===== src/rtl/test_pkg_a.sv =====
// Hero-bus beat definitions shared by producers and collectors.
// Latency: n/a (types and constants only).
// Backpressure: n/a.
package test_pkg_a;

  localparam int HERO_WIDTH = 8;

  // Beat framing: VALID carries payload, DONE closes a transaction,
  // IDLE between transactions (or an abort when seen mid-transaction).
  typedef enum logic [1:0] {
    IDLE  = 2'd0,
    VALID = 2'd1,
    DONE  = 2'd2
  } CYCLE_TYPE_E;

  typedef struct packed {
    logic [1:0] mask;
    logic       posted;
  } hero_write_t;

endpackage


===== src/rtl/test_pkg_b.sv =====
// Inter-package record produced by the hero record collector.
// Latency: n/a (types and constants only).
// Backpressure: n/a.
package test_pkg_b;

  localparam int NEW_PARAM       = 5;
  localparam int COLLECTOR_DEPTH = 4;

  typedef enum logic {
    COL_IDLE  = 1'b0,
    COL_ACCUM = 1'b1
  } COLLECTOR_STATE_E;

  typedef struct packed {
    logic [test_pkg_a::HERO_WIDTH-1:0] fielda;  // first beat data
    test_pkg_a::hero_write_t           fieldb;  // first beat write attrs
    test_pkg_a::CYCLE_TYPE_E           fieldc;  // closing beat type
    logic [NEW_PARAM-1:0]              fieldd;  // saturating beat count
  } another_struct_t;

endpackage


===== src/rtl/hero_record_fifo.sv =====
// Synchronous FIFO of another_struct_t with a registered head output.
// Latency: push at N is visible at the head at N+1 when empty.
// Backpressure: caller must not push when full; pop only when !empty.
// Ports: clk/rst, push/din, pop, dout (head), full, empty, level.
module hero_record_fifo
  import test_pkg_b::*;
#(
  parameter int DEPTH = 4
) (
  input  logic                     clk,
  input  logic                     rst,
  input  logic                     push,
  input  another_struct_t          din,
  input  logic                     pop,
  output another_struct_t          dout,
  output logic                     full,
  output logic                     empty,
  output logic [$clog2(DEPTH):0]   level
);

  localparam int AW = $clog2(DEPTH);
  localparam int LW = AW + 1;

  another_struct_t mem [DEPTH];
  logic [AW-1:0]   wr_ptr;
  logic [AW-1:0]   rd_ptr;
  logic [AW-1:0]   rd_ptr_nxt;
  logic [LW-1:0]   level_nxt;

  assign full       = (level == LW'(DEPTH));
  assign empty      = (level == '0);
  assign rd_ptr_nxt = pop ? rd_ptr + 1'b1 : rd_ptr;
  assign level_nxt  = level + LW'(push) - LW'(pop);

  always_ff @(posedge clk) begin
    if (push) begin
      mem[wr_ptr] <= din;
    end
  end

  always_ff @(posedge clk) begin
    if (rst) begin
      wr_ptr <= '0;
      rd_ptr <= '0;
      level  <= '0;
      dout   <= '0;
    end else begin
      if (push) begin
        wr_ptr <= wr_ptr + 1'b1;
      end
      rd_ptr <= rd_ptr_nxt;
      level  <= level_nxt;
      // Reload the head register whenever the head moves or the FIFO fills
      // from empty; a push landing on the new head slot forwards din since
      // mem has not been written yet.
      if ((pop || empty) && (level_nxt != '0)) begin
        if (push && (wr_ptr == rd_ptr_nxt)) begin
          dout <= din;
        end else begin
          dout <= mem[rd_ptr_nxt];
        end
      end
    end
  end

endmodule


===== src/rtl/hero_record_collector.sv =====
// Collects framed hero-bus beats into one another_struct_t record per transaction.
// Latency: closing beat accepted at N gives rec_vld at N+1 (FIFO empty).
// Backpressure: hero_ready drops while the record FIFO is full; no bypass.
// Ports: clk/rst, hero_cycle/hero_data/hero_write/hero_ready beat input,
//        rec_vld/rec_rdy/rec record output, fifo_level occupancy.
module hero_record_collector
  import test_pkg_a::*;
  import test_pkg_b::*;
#(
  parameter int DEPTH = COLLECTOR_DEPTH
) (
  input  logic                   clk,
  input  logic                   rst,
  input  CYCLE_TYPE_E            hero_cycle,
  input  logic [HERO_WIDTH-1:0]  hero_data,
  input  hero_write_t            hero_write,
  output logic                   hero_ready,
  output logic                   rec_vld,
  input  logic                   rec_rdy,
  output another_struct_t        rec,
  output logic [$clog2(DEPTH):0] fifo_level
);

  COLLECTOR_STATE_E        state;
  logic [NEW_PARAM-1:0]    count;
  logic [HERO_WIDTH-1:0]   first_data;
  hero_write_t             first_write;

  logic                    fifo_full;
  logic                    fifo_empty;
  logic                    push;
  logic                    pop;
  another_struct_t         push_rec;

  assign hero_ready = !fifo_full;
  assign rec_vld    = !fifo_empty;
  assign pop        = rec_vld && rec_rdy;

  // Record pushed on the accept cycle of the closing beat.
  always_comb begin
    push     = 1'b0;
    push_rec = '0;
    if (hero_ready) begin
      case (state)
        COL_IDLE: begin
          if (hero_cycle == DONE) begin
            push            = 1'b1;
            push_rec.fieldc = DONE;
          end
        end
        COL_ACCUM: begin
          if (hero_cycle == DONE || hero_cycle == IDLE) begin
            push            = 1'b1;
            push_rec.fielda = first_data;
            push_rec.fieldb = first_write;
            push_rec.fieldc = hero_cycle;
            push_rec.fieldd = count;
          end
        end
        default: ;
      endcase
    end
  end

  always_ff @(posedge clk) begin
    if (rst) begin
      state       <= COL_IDLE;
      count       <= '0;
      first_data  <= '0;
      first_write <= '0;
    end else if (hero_ready) begin
      case (state)
        COL_IDLE: begin
          if (hero_cycle == VALID) begin
            first_data  <= hero_data;
            first_write <= hero_write;
            count       <= NEW_PARAM'(1);
            state       <= COL_ACCUM;
          end
        end
        COL_ACCUM: begin
          if (hero_cycle == VALID) begin
            if (count != '1) begin
              count <= count + 1'b1;
            end
          end else if (hero_cycle == DONE || hero_cycle == IDLE) begin
            state <= COL_IDLE;
          end
        end
        default: state <= COL_IDLE;
      endcase
    end
  end

  hero_record_fifo #(
    .DEPTH (DEPTH)
  ) u_fifo (
    .clk   (clk),
    .rst   (rst),
    .push  (push),
    .din   (push_rec),
    .pop   (pop),
    .dout  (rec),
    .full  (fifo_full),
    .empty (fifo_empty),
    .level (fifo_level)
  );

endmodule


===== config.mk =====
export PLATFORM = asap7
export DESIGN_NAME = hero_record_collector
export DESIGN_NICKNAME = d
export VERILOG_FILES = /design/src/rtl/test_pkg_a.sv /design/src/rtl/test_pkg_b.sv /design/src/rtl/hero_record_fifo.sv /design/src/rtl/hero_record_collector.sv
export SDC_FILE = /design/constraint.sdc
export NUM_CORES = 1
export LEC_CHECK = 0
export BUFFER_PORTS_ARGS = -buffer_cell BUFx2_ASAP7_75t_R
export CAP_MARGIN = 20
export CORE_ASPECT_RATIO = 0.7
export CORE_MARGIN = 2.5
export CORE_UTILIZATION = 55
export CORNER = BC
export CTS_CLUSTER_DIAMETER = 5
export DETAILED_ROUTE_END_ITERATION = 16
export GPL_ROUTABILITY_DRIVEN = 0
export HOLD_SLACK_MARGIN = 6.0
export PLACE_DENSITY = 0.84
export SETUP_SLACK_MARGIN = 20.0
export SLEW_MARGIN = 25
export SYNTH_ARGS = -nofsm -noshare
export SYNTH_HDL_FRONTEND = slang
export SYNTH_SLANG_ARGS = --single-unit

===== constraint.sdc =====
# times in ps, capacitances in fF
create_clock -name clk -period 220 [get_ports clk]
set_clock_uncertainty 5 [all_clocks]
set_input_delay 11 -clock clk [delete_from_list [all_inputs] [get_ports clk]]
set_output_delay 11 -clock clk [all_outputs]
set_load 0.5 [all_outputs]

==> out/metrics.yaml, run 1 <==
run_status:
  status: "complete, but fails checks"
  violations: "negative setup slack"
cells_and_area:
  fillCellCount: 602
  seq_area_sq_um: 31.81
  fin_area_sq_um: 92.66
  final_nets: 697
  n_antenna_cell: 0
  synthToLayoutAreaGrowth_pct: 18.70
  drive_gt1_share_pct: 45.40
  layout_commonest_cell: "DFFHQNx1"
  final_cell_mix: "DFFHQNx1, BUFx2, NAND2x1, OA21x2, AND3x1"
  multi_input_area_sq_um: 41.63
worst_setup_path:
  crit_slowest_cell: "DFFHQNx2"
  cp_num_buf_inv: 1
  end_kind: "register"
  startpoint_type: "register"
  required_ps: 265
  worst-endpoint-arrival_ps: 277
  crit_type: "reg -> reg"
  critPathTopFamily: "simple AND/OR/NAND/NOR gates"
  worstPathCellList: "AND3x4 -> OR4x2 -> NAND2x1 -> BUFx6f -> AOI211x1 -> AO211x2 -> AO32x2"
  slowest_delay_ps: 46
  cp_max_fo: 19
die:
  die_w_um: 19.24
  die_h_um: 14.97
  core_area_sq_um: 137.5
  initial_core_util_pct: 56.76
  dieArea_sq_um: 288.0
  rows: 36
  io_pins: 39
cts:
  clk_latency_ps: 51
  numCtsBuffers: 9
  path_clk_slew_ps: 23
  cts_tree: "done"
  clockBufferDepth: 2
  cts.sinks: 109
  root_buffer: "BUFx4"
  htreeDepth: 3
synth:
  yosysTopAreaCellShare_pct: 40.72
  synth_area_leaders: "DFFHQNx1, OA21x2, NAND2x1"
  synthDistinctLibCells: 35
  synth_simple_gate_area_share_pct: 22.25
  syn_area_sq_um: 78.06
  synth-xor-area-share_pct: 0.6164
  synth-seq-cells: 109
  yosysTopAreaCell: "DFFHQNx1"
  syn_avg_cell_area_sq_um: 0.1391
  syn_inst: 561
  ys_seq_area_share_pct: 40.72
  syn_nets: 577
  synth_comb_area_leader: "compound AO/OA/AOI/OAI gates"
  yosysWarningCount: 1
  synthAdderAreaFrac_pct: 0
  synth_compound_area_share_pct: 29.83
sta:
  hold_violations: 0
  max_freq_mhz: 4317
  setup_viol: 78
  timing.hold.ws_ps: 7.034
  max_slew_margin_pct: 83.64
  min_period_ps: 231.6
  rsz0062_at_grt: "true"
  slew_violations: 0
  setup-tns-final_ps: -406.4
  fin_ws_ps: -11.64
  fin_crit_sh_pct: 105.3
  worst_slew_pin_slew_ps: 52.34
pwr:
  powerDensity_nw_per_um2: 25020
  leakagePower_uw: 0.05892
  internal-power_uw: 1661
  power_switching_uw: 657.2
  p_comb_share_pct: 29.4
  pwr-share-seq_pct: 50.9
  pwr-share-clk_pct: 19.7
  p_sw_share_pct: 28.35
  power_uw: 2318
  worst_ir_drop_vdd_mv: 6.990
route:
  vias: 5931
  drt-vias-per-instance: 7.835
  post_drt_wl_per_cell_um: 2.439
  ant_nets: 0
  totalWireLength_um: 1846
  wl_m3_um: 869
  firstDrtPassIters: 4
  wl_m2_um: 676
  drc: 0
  wl_m4_um: 263
  drt_iter0_drc: 215
grt:
  grt_pass1_wl_um: 2873
  grt_pass1_vias: 5421
  grt_max_degree: 22
  grt-ovfl-total: 0
  grt_usage_pct: 7.694
place:
  numPortBuffers: 37
  placed_cell_area_sq_um: 85.29
  hpwl_um: 1199
hold_path:
  hold_class: "in -> reg"
run:
  maxCapViolations: 0
[registers in the layout (all words and copies together) (netlist names)]
signal and flops:
u_fifo.level 3, u_fifo.wr_ptr 2, first_data 8, count 5, u_fifo.dout 17, state 1
first_write 3, u_fifo.rd_ptr 2, u_fifo.mem 68
[tightest hold or removal path: cells and delay by family]
kind | cells | cell delay (ps)
AOI/OAI and AO/OA | 1 | 18
and+or+nand+nor | 2 | 22
buffers and inverters | 2 | 24
[metal layers]
layer	vias to the layer above	GRT usage, %	part of all wire, %
M2	3193	17.78	37
M1	2210	-	-
M7	-	0	0
M4	43	3.246	14
M6	0	0	0
M3	485	15.05	47
M5	0	1.290	2.0
[stage by stage]
stage          instances  worst slack, ps  util [%]
6_report             757           -11.64     67.38
5_1_grt              757           -12.37     67.38
4_1_cts              757           -5.290     67.32
3_5_place_dp         680           -15.33     62.02
3_3_place_gp         680           -8.829     62.02
2_1_floorplan        561           -30.06         -
[cells in the mapped netlist]
| library cell | count |
|---|---|
| AND3x1 | 46 |
| AND2x2 | 7 |
| OA31x2 | 2 |
| BUFx6f | 3 |
| BUFx3 | 4 |
| AO32x1 | 8 |
| NAND2x1 | 84 |
| NAND3x1 | 2 |
| AO21x2 | 1 |
| OR4x1 | 2 |
| AO21x1 | 7 |
| DFFHQNx1 | 109 |
| AO32x2 | 8 |
| OAI21x1 | 1 |
| AOI22x1 | 1 |
| NOR2x1 | 20 |
| OA21x2 | 76 |
| BUFx2 | 36 |
| INVx3 | 2 |
| XNOR2x2 | 2 |
| TIELOx1 | 1 |
| INVx1 | 34 |
| AND3x4 | 1 |
| OR3x1 | 30 |
| AO31x2 | 1 |
| INVx2 | 1 |
| AOI21x1 | 2 |
| AO221x1 | 5 |
| OR2x2 | 2 |
| XOR2x2 | 1 |
| AND4x1 | 1 |
| AO22x2 | 1 |
| AO211x2 | 16 |
| OA211x2 | 11 |
| AOI211x1 | 33 |
[power groups by stage]
| stage | clock network [uW] | logic [uW] | registers (uW) |
|---|---|---|---|
| floorplan | 0 | 554 | 1190 |
| finish | 456 | 682 | 1180 |
| global route | 476 | 707 | 1190 |
| global placement | 0 | 632 | 1210 |
| detailed placement | 0 | 645 | 1210 |
| CTS | 457 | 678 | 1180 |
[cell families after synthesis]
| group | Yosys count |
|---|---|
| buf+inv | 80 |
| simple gates | 195 |
| flops | 109 |
| xor+xnor | 3 |
| compound gates | 173 |
| other cells | 1 |
[final timing paths]
path / start / endpoint / slack, ps / cells past startpoint
max: u_fifo.level[0] / u_fifo.dout[14] / -12 / 7
min: hero_cycle[1] / count[4] / 7 / 5
max reg2reg: u_fifo.level[0] / u_fifo.dout[14] / -12 / 7
min reg2reg: u_fifo.dout[16] / u_fifo.dout[16] / 39 / 2
[layout make-up]
type                       instances  share of cell area (%)
clock buffer                      13                   1.920
clock inverter                     2                  0.1574
inverter                          37                   1.825
multi-input combinational        372                   44.93
sequential                       109                   34.34
tap                               72                   2.266
tie                                1                 0.04721
timing repair buffer             151                   14.52
[what timing repair did]
action	in CTS	in global routing
resized for setup	26	3
hold buffers	45	0
pin swaps	4	2
hold endpoints to repair	26	0
endpoints found under the setup margin	99	101
setup buffers	5	0
gates cloned	12	0
(Power assumes the default switching activity.)
==> inputs of run 2 (changes only) <==
==> constraint.sdc (replaced) <==
# times in ps, capacitances in fF
create_clock -name clk -period 220 [get_ports clk]
set_clock_uncertainty 5 [all_clocks]
set_input_delay 33 -clock clk [delete_from_list [all_inputs] [get_ports clk]]
set_output_delay 33 -clock clk [all_outputs]
set_load 0.5 [all_outputs]
==> out/metrics.yaml, run 2 (synthesis results as in run 1) <==
cells_and_area:
  regMostFlops: "u_fifo.mem"
  top_regs: "u_fifo.mem: 68 flops, u_fifo.dout: 17 flops, first_data: 8 flops"
  final_cells: 733  # -3.2%
  final_cell_mix: "DFFHQNx1, NAND2x1, OA21x2, BUFx2, AND3x1"
  synthToLayoutAreaGrowth_pct: 17.41
  final_nets: 672  # -3.6%
  fillCellCount: 641  # +6.5%
  drive_gt1_share_pct: 43.57  # -1.8 points
  layout_commonest_cell: "DFFHQNx1"
  n_antenna_cell: 0  # unchanged
  final_util_pct: 66.65  # -0.73 points
  largest_register_ffs: 68  # unchanged
cts:
  root_buffer: "BUFx4"
  cts_tree: "done"
  htreeDepth: 3  # unchanged
  cts.sinks: 109  # unchanged
  path_clk_slew_ps: 23  # about the same
  numCtsBuffers: 9  # unchanged
  clockBufferDepth: 2  # unchanged
  clk_latency_ps: 51  # about the same
pwr:
  powerDensity_nw_per_um2: 25900  # +3.5%
  worst_ir_drop_vdd_mv: 7.429  # +6.3%
  p_sw_share_pct: 27.51  # -0.84 points
  pwr-share-clk_pct: 22.1  # +2.4 points
  power_switching_uw: 653.2  # -0.60%
  leakagePower_uw: 0.05877  # -0.25%
  pwr-share-seq_pct: 49.6  # -1.3 points
  internal-power_uw: 1721  # +3.6%
  p_comb_share_pct: 28.3  # -1.1 points
sta:
  min_period_ps: 231.7  # +0.09470 ps
  setup_viol: 63  # -19%
  fin_crit_sh_pct: 105.3  # about the same
  worst_slew_pin_slew_ps: 54.05  # +1.705 ps
  slew_violations: 0  # unchanged
  rsz0062_at_grt: "true"
  max_slew_margin_pct: 83.11  # -0.53 points
  hold_violations: 0  # unchanged
  max_freq_mhz: 4315  # about the same
  fin_ws_ps: -11.74  # -0.09470 ps
worst_setup_path:
  end_kind: "register"
  slowest_delay_ps: 47  # about the same
  worst-endpoint-arrival_ps: 269  # -8 ps
  worstReg2RegStart: "u_fifo.level[1]"
  reg2regPathDepth: 7  # unchanged
  crit_type: "reg -> reg"
  crit_slowest_cell: "DFFHQNx2"
  r2r_slack_ps: -12  # about the same
  startpoint_type: "register"
  endpoint: "u_fifo.dout[15]"
  cp-startpoint: "u_fifo.level[1]"
  required_ps: 257  # -8 ps
  critPathTopFamily: "compound AO/OA/AOI/OAI gates"
  r2r_end: "u_fifo.dout[15]"
  cp_max_fo: 9  # -10
  cp_num_buf_inv: 1  # unchanged
  worstPathCellList: "AND3x4 -> OR4x2 -> AO21x2 -> AOI22x1 -> BUFx6f -> AO211x2 -> AO32x2"
  crit_cells: 7  # unchanged
route:
  drt-vias-per-instance: 7.776  # -0.75%
  vias: 5700  # -3.9%
  totalWireLength_um: 1793  # -2.9%
  ant_nets: 0  # unchanged
  post_drt_wl_per_cell_um: 2.446  # +0.31%
  firstDrtPassIters: 4  # unchanged
  drc: 0  # unchanged
  drt_iter0_drc: 133  # -38%
place:
  hpwl_um: 1158  # -3.4%
  dp_cells: 680  # unchanged
  numPortBuffers: 37  # unchanged
grt:
  grt_pass1_wl_um: 2750  # -4.3%
  grt_usage_pct: 7.339  # -0.35 points
  m3_usage_pct: 14.29  # -0.75 points
  grt_max_degree: 23  # +4.5%
  grt_use_m2_pct: 17.45  # -0.32 points
  grt_pass1_vias: 5169  # -4.6%
  grt-ovfl-total: 0  # unchanged
  gr-usage-m4_pct: 2.648  # -0.60 points
  busiest_layer: "M2"
hold_path:
  hold_class: "in -> reg"
die:
  io_pins: 39  # unchanged
  initial_core_util_pct: 56.76  # unchanged
  rows: 36  # unchanged
  die_h_um: 14.97  # unchanged
  dieArea_sq_um: 288.0  # unchanged
  die_w_um: 19.24  # unchanged
  core_area_sq_um: 137.5  # unchanged
run:
  maxCapViolations: 0  # unchanged
run_status:
  status: "complete, but fails checks"
  violations: "negative setup slack"
[run 2: routing by layer]
metal	wire [um]	vias up
M6	0	0
M3	852	443
M7	0	-
M1	-	2160
M4	241	34
M5	27	0
M2	672	3063
[run 2: worst min-delay path by stage]
stage                    startpoint               to  cells after the start
global placement     u_fifo.dout[8]   u_fifo.dout[8]                      2
finish                hero_write[0]   first_write[0]                      3
detailed placement   u_fifo.dout[7]   u_fifo.dout[7]                      2
floorplan           u_fifo.dout[13]  u_fifo.dout[13]                      2
CTS                   hero_write[0]   first_write[0]                      3
global route           hero_data[0]    first_data[0]                      3
[run 2: power groups by stage]
stage / Clock (uW) / Combinational, uW / Sequential, uW
after floorplan: 0 / 554 / 1190
after global placement: 0 / 631 / 1200
after detailed placement: 0 / 641 / 1200
after CTS: 522 / 664 / 1180
after global routing: 541 / 699 / 1190
final: 526 / 671 / 1180
[run 2: timing repair]
item,in CTS,in global routing
setup buffers,3,4
pin swaps,2,4
gates resized for setup,33,4
setup endpoints to repair,100,101
cloned,11,0
hold endpoints to repair,14,7
hold buffers,12,7
[run 2: cell type report]
type	count	area (sq um)	area share (%)
clock buffers	16	2.362	2.577
inverters	37	1.691	1.845
multi-input cells	372	41.80	45.61
flip-flops and latches	109	31.81	34.71
well taps	72	2.100	2.291
tie cells	1	0.04374	0.04773
repair buffers	126	11.84	12.92
[run 2: worst min-delay path: cells and delay by family]
kind            cells  cell delay [ps]
buf+inv             2               22
compound gates      1               21
[run 2: through the flow]
step | setup WS (ps) | setup TNS (ps) | hold slack, ps | area (sq um) | total power, uW
3_5_place_dp | -13.25 | -195.5 | 38.97 | 85.18 | 1845
5_1_grt | -15.03 | -604.1 | 6.002 | 91.65 | 2426
4_1_cts | -5.872 | -106.0 | 6.423 | 90.50 | 2361
2_1_floorplan | -30.06 | -363.1 | 37.70 | 79.13 | 1747
3_3_place_gp | -10.56 | -147.8 | 38.43 | 85.18 | 1833
6_report | -11.74 | -275.4 | 7.271 | 91.65 | 2374
==> inputs of run 3 (changes only) <==
--- a/config.mk
+++ b/config.mk
@@ -16,8 +16,8 @@
 export GPL_ROUTABILITY_DRIVEN = 0
 export HOLD_SLACK_MARGIN = 6.0
 export PLACE_DENSITY = 0.84
+export REMOVE_ABC_BUFFERS = 1
 export SETUP_SLACK_MARGIN = 20.0
-export SLEW_MARGIN = 25
 export SYNTH_ARGS = -nofsm -noshare
 export SYNTH_HDL_FRONTEND = slang
 export SYNTH_SLANG_ARGS = --single-unit
==> out/metrics.yaml, run 3 (synthesis results as in run 1) <==
cells_and_area:
  final_cell_mix: "DFFHQNx1, OA21x2, NAND2x2, BUFx2, BUFx3"
  n_antenna_cell: 0  # unchanged
  fin_area_sq_um: 96.16  # +4.9%
  fillCellCount: 570  # -11%
  final_nets: 685  # +1.9%
  largest_register_ffs: 68  # unchanged
  drive_gt1_share_pct: 53.42  # +9.9 points
  layout_commonest_cell: "DFFHQNx1"
  multi_input_area_sq_um: 45.26  # +8.3%
  seq_area_sq_um: 31.78  # about the same
  top_regs: "u_fifo.mem: 68 flops, u_fifo.dout: 17 flops, first_data: 8 flops"
  final_cells: 744  # +1.5%
  synthToLayoutAreaGrowth_pct: 23.18
  regMostFlops: "u_fifo.mem"
route:
  ant_nets: 0  # unchanged
  vias: 5792  # +1.6%
  firstDrtPassIters: 4  # unchanged
  drt_iter0_drc: 184  # +38%
  totalWireLength_um: 1827  # +1.9%
  post_drt_wl_per_cell_um: 2.456  # +0.39%
  drc: 0  # unchanged
  drt-vias-per-instance: 7.785  # +0.11%
worst_setup_path:
  crit_type: "reg -> reg"
  slowest_delay_ps: 43  # -4 ps
  cp_num_buf_inv: 1  # unchanged
  worstPathCellList: "AND3x4 -> OR4x2 -> AO21x2 -> AOI22x1 -> BUFx6f -> AO211x2 -> AO32x2"
  end_kind: "register"
  r2r_end: "u_fifo.dout[1]"
  startpoint_type: "register"
  worst-endpoint-arrival_ps: 268  # about the same
  worstReg2RegStart: "u_fifo.level[1]"
  cp_max_fo: 9  # unchanged
  critPathTopFamily: "compound AO/OA/AOI/OAI gates"
  reg2regPathDepth: 7  # unchanged
  required_ps: 256  # about the same
  r2r_slack_ps: -12  # about the same
  crit_slowest_cell: "DFFHQNx1"
die:
  dieArea_sq_um: 288.0  # unchanged
  rows: 36  # unchanged
  core_area_sq_um: 137.5  # unchanged
  die_h_um: 14.97  # unchanged
  initial_core_util_pct: 56.76  # unchanged
  io_pins: 39  # unchanged
  die_w_um: 19.24  # unchanged
grt:
  grt-ovfl-total: 0  # unchanged
  grt_max_degree: 19  # -17%
  grt_pass1_wl_um: 2758  # +0.29%
  grt_usage_pct: 7.379  # +0.040 points
  grt_pass1_vias: 5336  # +3.2%
place:
  placed_cell_area_sq_um: 85.83  # +0.77%
  numPortBuffers: 37  # unchanged
  preCtsSetupSlack_ps: -16.33  # -3.079 ps
  hpwl_um: 1137  # -1.8%
  dp_cells: 688  # +1.2%
cts:
  htreeDepth: 3  # unchanged
  cts_tree: "done"
  clk_latency_ps: 50  # about the same
  cts.sinks: 109  # unchanged
  path_clk_slew_ps: 24  # about the same
  root_buffer: "BUFx4"
  numCtsBuffers: 9  # unchanged
  clockBufferDepth: 2  # unchanged
pwr:
  powerDensity_nw_per_um2: 25000  # -3.5%
  power_uw: 2404  # +1.3%
  worst_ir_drop_vdd_mv: 6.778  # -8.8%
  leakagePower_uw: 0.06453  # +9.8%
sta:
  rsz0062_at_grt: "true"
  fin_ws_ps: -11.71  # +0.02370 ps
  worst_slew_pin_slew_ps: 51.11  # -2.936 ps
  slew_violations: 0  # unchanged
  max_freq_mhz: 4316  # about the same
  setup_viol: 17  # -73%
  min_period_ps: 231.7  # -0.02370 ps
  fin_crit_sh_pct: 105.3  # about the same
  max_slew_margin_pct: 84.03  # +0.92 points
  hold_violations: 0  # unchanged
  setup-tns-final_ps: -152.9  # +122.5 ps
run:
  maxCapViolations: 0  # unchanged
hold_path:
  whs_endpoint: "first_write[0]"
  holdPathStages: 3  # unchanged
  hp-start: "hero_write[0]"
  hold_class: "in -> reg"
run_status:
  violations: "negative setup slack"
  status: "complete, but fails checks"
-- run 3: cell count changes in the layout (fill, tap and decap cells not counted), sizes merged --
| cell | delta |
|---|---|
| BUF | +11 |
-- run 3: tightest hold or removal path: cells and delay by family --
| family | cells | cell delay (ps) |
|---|---|---|
| compound gates | 1 | 21 |
| buf+inv | 2 | 22 |
-- run 3: what timing repair did --
| action | CTS | global route |
|---|---|---|
| endpoints found under the setup margin | 102 | 104 |
| gates cloned | 12 | 2 |
| resized for setup | 72 | 45 |
| hold buffers | 13 | 5 |
| setup buffers | 7 | 3 |
| pin swaps | 11 | 9 |
| endpoints found under the hold margin | 14 | 5 |
-- run 3: per-layer routing --
| metal | routed length, um | global-route usage [%] | vias to the layer above |
|---|---|---|---|
| M4 | 248 | 2.458 | 39 |
| M5 | 32 | 1.276 | 0 |
| M1 | - | - | 2185 |
| M6 | 0 | 0 | 0 |
| M3 | 931 | 15.07 | 423 |
| M2 | 614 | 16.85 | 3145 |
| M7 | 0 | 0 | - |
-- run 3: final cells by class --
type	instances	share of cell area (%)
clock buffers	14	1.804
multi-input cells	372	47.07
inverters	37	1.835
tie cells	1	0.04549
well taps	72	2.183
flip-flops and latches	109	33.06
repair buffers	139	14.01
-- run 3: worst max-delay path by stage --
| stage | endpoint | start | slack, ps | depth (start not counted) |
|---|---|---|---|---|
| 2_1_floorplan | u_fifo.dout[0] | u_fifo.level[1] | -177 | 6 |
| 3_3_place_gp | u_fifo.dout[15] | u_fifo.level[1] | -11 | 6 |
| 3_5_place_dp | u_fifo.dout[15] | u_fifo.level[1] | -16 | 6 |
| 4_1_cts | u_fifo.dout[15] | u_fifo.level[1] | -8 | 7 |
| 5_1_grt | u_fifo.dout[1] | u_fifo.level[1] | -18 | 7 |
| 6_report | u_fifo.dout[1] | u_fifo.level[1] | -12 | 7 |
-- run 3: stage by stage --
step           hold slack, ps  utilization (%)
6_report                7.864            69.92
5_1_grt                 6.141            69.92
4_1_cts                 6.952            67.72
3_5_place_dp            38.82            62.42
3_3_place_gp            38.44            62.42
2_1_floorplan           23.26                -
-- run 3: report_power, final --
group          leakage, uW  switching (uW)  internal [uW]
registers           0.0170             185           1040
logic               0.0462             281            462
clock network      0.00140             240            192
